**src/rtl/uart_rx_fifo.sv**
```systemverilog
// uart_rx_fifo: edge-qualified UART receive buffer with FWFT stream output,
// sticky overflow flag and saturating receive-error counter.
module uart_rx_fifo #(
   parameter int DATA_W     = 8,
   parameter int DEPTH_LOG2 = 4
) (
   input  logic                  i_clk,
   input  logic                  i_rst_n,
   input  logic [DATA_W-1:0]     i_data,
   input  logic                  i_valid,
   output logic                  o_ready,
   input  logic                  i_rx_err,
   output logic [DATA_W-1:0]     o_data,
   output logic                  o_valid,
   input  logic                  i_ready,
   output logic [DEPTH_LOG2:0]   o_level,
   output logic                  o_full,
   output logic                  o_empty,
   output logic                  o_overflow,
   output logic [7:0]            o_err_count,
   input  logic                  i_flush,
   input  logic                  i_clr_status
);

   localparam int DEPTH = 1 << DEPTH_LOG2;
   localparam logic [DEPTH_LOG2-1:0] PTR_ONE = 1;
   localparam logic [DEPTH_LOG2:0]   LVL_ONE = 1;

   logic [DATA_W-1:0]     r_mem [DEPTH];
   logic [DEPTH_LOG2-1:0] r_wr_ptr;
   logic [DEPTH_LOG2-1:0] r_rd_ptr;
   logic [DEPTH_LOG2:0]   r_level;
   logic                  r_valid_d;
   logic                  r_err_d;
   logic                  r_overflow;
   logic [7:0]            r_err_count;

   logic w_wr_req;
   logic w_err_evt;
   logic w_full;
   logic w_empty;
   logic w_wr_ok;
   logic w_pop;
   logic w_ovf_evt;

   // Level is never above DEPTH, so its top bit alone marks full.
   assign w_full    = r_level[DEPTH_LOG2];
   assign w_empty   = (r_level == '0);
   assign w_wr_req  = i_valid & ~r_valid_d;
   assign w_err_evt = i_rx_err & ~r_err_d;
   assign w_wr_ok   = w_wr_req & ~w_full;
   assign w_ovf_evt = w_wr_req & w_full;
   assign w_pop     = ~w_empty & i_ready;

   assign o_data      = r_mem[r_rd_ptr];
   assign o_valid     = ~w_empty;
   assign o_ready     = ~w_full;
   assign o_full      = w_full;
   assign o_empty     = w_empty;
   assign o_level     = r_level;
   assign o_overflow  = r_overflow;
   assign o_err_count = r_err_count;

   // Storage array; contents are not reset, flush suppresses the write.
   always_ff @(posedge i_clk) begin
      if (w_wr_ok && !i_flush) begin
         r_mem[r_wr_ptr] <= i_data;
      end
   end

   // Previous-cycle copies of the level inputs for edge detection.
   always_ff @(posedge i_clk or negedge i_rst_n) begin
      if (!i_rst_n) begin
         r_valid_d <= 1'b0;
         r_err_d   <= 1'b0;
      end else begin
         r_valid_d <= i_valid;
         r_err_d   <= i_rx_err;
      end
   end

   // Pointers and occupancy; flush wins over write and pop.
   always_ff @(posedge i_clk or negedge i_rst_n) begin
      if (!i_rst_n) begin
         r_wr_ptr <= '0;
         r_rd_ptr <= '0;
         r_level  <= '0;
      end else if (i_flush) begin
         r_wr_ptr <= '0;
         r_rd_ptr <= '0;
         r_level  <= '0;
      end else begin
         if (w_wr_ok) r_wr_ptr <= r_wr_ptr + PTR_ONE;
         if (w_pop)   r_rd_ptr <= r_rd_ptr + PTR_ONE;
         if (w_wr_ok && !w_pop)      r_level <= r_level + LVL_ONE;
         else if (!w_wr_ok && w_pop) r_level <= r_level - LVL_ONE;
      end
   end

   // Sticky overflow and saturating error count; new events beat clear.
   always_ff @(posedge i_clk or negedge i_rst_n) begin
      if (!i_rst_n) begin
         r_overflow  <= 1'b0;
         r_err_count <= 8'd0;
      end else begin
         if (w_ovf_evt)         r_overflow <= 1'b1;
         else if (i_clr_status) r_overflow <= 1'b0;
         if (i_clr_status) begin
            r_err_count <= w_err_evt ? 8'd1 : 8'd0;
         end else if (w_err_evt && r_err_count != 8'hFF) begin
            r_err_count <= r_err_count + 8'd1;
         end
      end
   end

endmodule
```
**config.mk**
```make
export PLATFORM = ihp-sg13g2
export DESIGN_NAME = uart_rx_fifo
export DESIGN_NICKNAME = d
export VERILOG_FILES = /design/src/rtl/uart_rx_fifo.sv
export SDC_FILE = /design/constraint.sdc
export NUM_CORES = 1
export LEC_CHECK = 0
export BUFFER_PORTS_ARGS = -buffer_cell sg13g2_buf_4
export CORE_ASPECT_RATIO = 1.25
export CORE_MARGIN = 25
export CORE_UTILIZATION = 54
export CTS_CLUSTER_SIZE = 4
export DETAILED_ROUTE_END_ITERATION = 16
export MAX_ROUTING_LAYER = Metal4
export PLACE_DENSITY = 0.84
export REMOVE_ABC_BUFFERS = 1
export SETUP_SLACK_MARGIN = 0.05
export SKIP_LAST_GASP = 1
export SLEW_MARGIN = 0
export SYNTH_ARGS = -nofsm -noshare
export SYNTH_HDL_FRONTEND = slang
export SYNTH_SLANG_ARGS = --single-unit
```
**constraint.sdc**
```tcl
create_clock -name i_clk -period 1.2 [get_ports i_clk]
set_input_delay 0.06 -clock i_clk [delete_from_list [all_inputs] [get_ports i_clk]]
set_output_delay 0.06 -clock i_clk [all_outputs]
set_load 0.05 [all_outputs]
```
# Yosys cells after proc, flatten, opt, wreduce, memory -nomap -nowiden
# Memory sizes are Yosys's and may differ from the RTL's.
# Cells that the tools add are included.
# classes
add_sub_neg,5
n_eq_ne,1
muxes,14
bitwise_logic,9
n_reduce_logical,13
# op_table
operator,count
2-to-1 mux 4 bit,4
2-to-1 mux 8 bit,2
2-to-1 mux 5 bit,3
adder 4 x 1 -> 4 bit (second input constant),2
adder 8 x 1 -> 8 bit (second input constant),1
inequality test 8 bit (second input constant),1
nonzero test 2 bit,4
adder 5 x 1 -> 5 bit (second input constant),1
bitwise AND 1 bit,5
zero test 5 bit,1
2-to-1 mux 1 bit,5
subtractor 5 x 1 -> 5 bit (second input constant),1
logical AND 1 bit,4
inverter 1 bit,4
zero test 1 bit,3
nonzero test 3 bit,1
# word_totals
regBits,24
ramBits,128
out_inout_bits,26
word_cells,50
n_memories,1
# mem_list
name,depth,word_bits,rd,rd_clocked_by_memory_dff,wr,line,text
r_mem,16,8,1,0,1,29,logic [DATA_W-1:0] r_mem [DEPTH];

# Depth between registers and ports, before layout
# depth
depth_word,8
depth_mapped,8
mapped_depth_nobuf,5

# Least setup slack after synthesis
# Ideal clock, no wire load.
# synth_timing
kind,flip-flop to flip-flop
startpoint,register r_level[4] (netlist: o_level[4])
endpoint,memory r_mem[13][0]
setup_time_ns,0.118
arrival_ns,1.216
t_required_ns,1.082
path_slack_ns,-0.134
path_stages_with_launch,9
synth_period_minus_slack_ns,1.334
cell_sequence,dfrbpq_1 buf_2 inv_2 nand2b_1 buf_4 nor4_2 nand3_1 buf_4 mux2_1
# synth_between
elab_chain_cells,5
# synth_lines
element,line,text
"start, declared",32,logic [DEPTH_LOG2:0] r_level;
"start signal, assigned",95,if (w_wr_ok && !w_pop) r_level <= r_level + LVL_ONE;
"start signal, assigned",96,else if (!w_wr_ok && w_pop) r_level <= r_level - LVL_ONE;
inverter 1 bit,--,
net o_ready,11,"output logic o_ready,"
bitwise AND 1 bit,51,assign w_wr_ok = w_wr_req & ~w_full;
logical AND 1 bit,66,if (w_wr_ok && !i_flush) begin
2-to-1 mux 1 bit,66,
2-to-1 mux 1 bit (not written as such),67,r_mem[r_wr_ptr] <= i_data;
"end, declared",29,
# The timed path passes the listed nets, and every way through them passes these cells.

# Worst setup path after layout
# layout_timing
startpoint,register r_rd_ptr[0]
endpoint,output o_data[2]
# layout_between
elab_chain_cells,1
# layout_lines
element,line,text
"start, declared",31,logic [DEPTH_LOG2-1:0] r_rd_ptr;
"start signal, assigned",94,if (w_pop) r_rd_ptr <= r_rd_ptr + PTR_ONE;
memory read (16 x 8 bit),--,
"end, declared",13,"output logic [DATA_W-1:0] o_data,"
# Every way passes these cells.

==> flow_metrics.env <==
export IMPL_status="complete, but fails checks"
export IMPL_multiInputGateArea_sq_um=5160
export IMPL_hpwlAfterDp_um=17200
export IMPL_place_congestion=0.631
export IMPL_final_seq_area_sq_um=7460
export IMPL_clkTransAtPathRegs_ns=0.03
export IMPL_critical_path_class="reg -> out"
export IMPL_fin_crit_sh=1.24
export IMPL_hp_class="in -> reg"
export IMPL_tightestPinTransition_ns=0.225
export IMPL_min_period_ns=1.49
export IMPL_max_slew_margin=0.910
export IMPL_drv_fanout=1
export IMPL_slew_violations=0
export IMPL_p_leak_nw=564
export IMPL_rows=45
export IMPL_htree_levels=5
export IMPL_clock_path_buffers=3
export IMPL_violations="max-fanout violations, negative setup slack"
export IMPL_hold_viol=0
export IMPL_fillCellCount=828
export IMPL_tritoncts="done"
export IMPL_core_sq_um=23500
export IMPL_area_growth_synth_to_final_pct=31.9
export IMPL_timing_clock_skew_ns=0.00784
export IMPL_synth_seq_cells=152
export IMPL_critPathArrivalTime_ns=1.43
export IMPL_antenna_found_initial=0
export IMPL_drive_above_1_share=0.221
export IMPL_power_density_nw_per_um2=962
export IMPL_seq_area_frac_synth=0.570
export IMPL_peakVddDrop_v=0.0103
export IMPL_yosysWarnings=1
export IMPL_drc=0
export IMPL_setup_viol=16
export IMPL_ios=41
export IMPL_worstSetupStartpointType="flop"
export IMPL_fin_util=0.733
export IMPL_vias_per_cell=6.29
export IMPL_min_from="i_rx_err"
export IMPL_die_x_um=189
export IMPL_r2r_start="r_valid_d"
export IMPL_clockRootBuffer="buf_8"
export IMPL_clkLatencyLatePin_ns=0.37
export IMPL_syn_avg_cell_area_sq_um=25.1
export IMPL_syn_cell_area_sq_um=13100
export IMPL_drtIter0Drc=312
export IMPL_cap_violations=0
export IMPL_required_ns=1.14
export IMPL_cts_buffers=49
export IMPL_critPathMaxFanout=7
export IMPL_portBuffers=40
export IMPL_postRouteAntennaNets=0
export IMPL_dieArea_sq_um=42300
export IMPL_synth_cell_types=32
export IMPL_gr_total_overflow=0
export IMPL_grt_pass1_wl_um=38400
export IMPL_clock_fmax_mhz=670
export IMPL_grt_start_max_net_pins=17
export IMPL_layout_nets=810
export IMPL_track_usage=0.108
export IMPL_wire_per_inst_um=32.0
export IMPL_power_total_w=0.0166
export IMPL_drtPass1Iterations=4
export IMPL_fin_ws_ns=-0.292
export IMPL_tap_cells=0
export IMPL_rsz0062_at_grt="true"
export IMPL_vias=5039
export IMPL_num_antenna_cells=0
export IMPL_startpoint="r_rd_ptr[0]"
export IMPL_die_h_um=224
export IMPL_first_global_vias=5261
export IMPL_initial_utilization=0.555
export IMPL_dp_slack_ns=-0.0392
export IMPL_finalWirelength_um=25700
export IMPL_endpoint_kind="output port"
export IMPL_cts_sinks=152
export IMPL_synthCells=520
layout by cell type, fill, tap and decap left out, types with 3 or more instances in the layout:
master         count
buf_16            17
and3_1             3
xnor2_1            6
nand2_2            9
mux4_1            34
buf_8             58
dfrbpq_2           5
nor2b_1            5
nor2b_2            5
a21oi_2            4
dlygate4sd3_1     14
nand3_1            9
inv_1             16
buf_2             14
nor3_1             6
dfrbpq_1         147
buf_1             47
mux2_1           135
buf_4             52
a21oi_1            7
nand4_1            4
xor2_1             8
nand2_1           14
tiehi            128
nor2_1            19
o21ai_1           10
nor4_2             5
final cells by class:
| class | count | area share |
|---|---|---|
| sequential | 152 | 0.433 |
| timing repair buffer | 153 | 0.121 |
| inverter | 10 | 0.00337 |
| multi-input combinational | 301 | 0.299 |
| tie | 128 | 0.0539 |
| clock inverter | 8 | 0.00253 |
| clock buffer | 49 | 0.0873 |
path summary, 6_finish.rpt:
kind                                     to  slack [ns]  cells after the start
worst max-delay path              o_data[2]       -0.29                      7
worst min-delay path                r_err_d        0.17                      2
worst max register to register  r_mem[7][1]       -0.03                      8
worst min register to register   o_overflow        0.30                      2
max in group asynchronous       r_wr_ptr[1]        0.65                      3
min in group asynchronous        o_overflow        0.26                      2
where the power goes:
part,switching [W],internal (W),total [W]
Clock,0.00177,0.00397,0.00574
Sequential,0.000126,0.00724,0.00737
Combinational,0.00148,0.00200,0.00348
Total,0.00338,0.0132,0.0166
stage by stage:
stage / setup TNS [ns] / hold slack [ns] / cells / area, sq um
after floorplan: -52.63 / 0.0922 / 591 / 13500
after global routing: -3.56 / 0.166 / 801 / 17200
after global placement: 0 / 0.159 / 712 / 14800
after detailed placement: -0.152 / 0.162 / 712 / 14800
after CTS: -2.07 / 0.159 / 794 / 16900
final: -2.25 / 0.173 / 801 / 17200
synth_stat cells:
| library cell | count | area, sq um |
|---|---|---|
| a21o_1 | 2 | 25.4 |
| a21oi_1 | 11 | 99.8 |
| a22oi_1 | 2 | 21.7 |
| and2_1 | 2 | 18.1 |
| and3_1 | 3 | 38.1 |
| and4_1 | 2 | 29.0 |
| buf_1 | 32 | 232 |
| buf_2 | 17 | 154 |
| buf_4 | 7 | 102 |
| dfrbpq_1 | 152 | 7450 |
| inv_1 | 9 | 49.0 |
| inv_2 | 1 | 7.26 |
| mux2_1 | 135 | 2450 |
| mux4_1 | 34 | 1300 |
| nand2_1 | 23 | 167 |
| nand2b_1 | 1 | 9.07 |
| nand2b_2 | 1 | 14.5 |
| nand3_1 | 9 | 81.6 |
| nand3b_1 | 2 | 25.4 |
| nand4_1 | 4 | 43.5 |
| nor2_1 | 21 | 152 |
| nor2b_1 | 9 | 81.6 |
| nor2b_2 | 1 | 12.7 |
| nor3_1 | 6 | 54.4 |
| nor3_2 | 1 | 16.3 |
| nor4_1 | 2 | 21.8 |
| nor4_2 | 4 | 87.1 |
| o21ai_1 | 10 | 90.7 |
| or3_1 | 2 | 25.4 |
| tiehi | 1 | 7.26 |
| xnor2_1 | 6 | 87.1 |
| xor2_1 | 8 | 116 |
per-layer routing:
metal   up-vias  routed length (um)  GRT usage
Metal5        -                   0          -
Metal4        0                1100    0.00104
Metal3      161                9660      0.109
Metal2     2429               14900      0.215
Metal1     2449                   -          -
critical path, cell delays in order, from the launching register on:
cell and delay, ns:
dfrbpq_2 0.21, buf_8 0.11, buf_16 0.08, mux4_1 0.19, nor2b_2 0.12, a21oi_2 0.05, o21ai_1 0.13, buf_4 0.17
registers in the layout, indices dropped and copies added (netlist names):
register	flops
r_mem	128
o_err_count	8
o_level	5
r_rd_ptr	4
r_wr_ptr	4
o_overflow	1
r_err_d	1
r_valid_d	1
timing repair:
| action | in CTS | in global routing |
|---|---|---|
| resized for setup | 26 | 64 |
| setup buffers | 11 | 8 |
| setup endpoints to repair | 66 | 144 |
| hold buffers | 14 | 0 |
| endpoints found under the hold margin | 48 | 0 |
| pin swaps | 5 | 11 |
kinds of logic (layout without fill, tap and decap cells):
logic type	count (synthesis)	count (layout)	synth area share
compound gates	25	25	0.0182
xor+xnor	14	14	0.0156
buf+inv	66	220	0.0417
flops	152	152	0.570
mux	169	169	0.287
other cells	1	128	0.000556
simple gates	93	93	0.0672
Note: power is estimated with default switching activity, not from simulation.
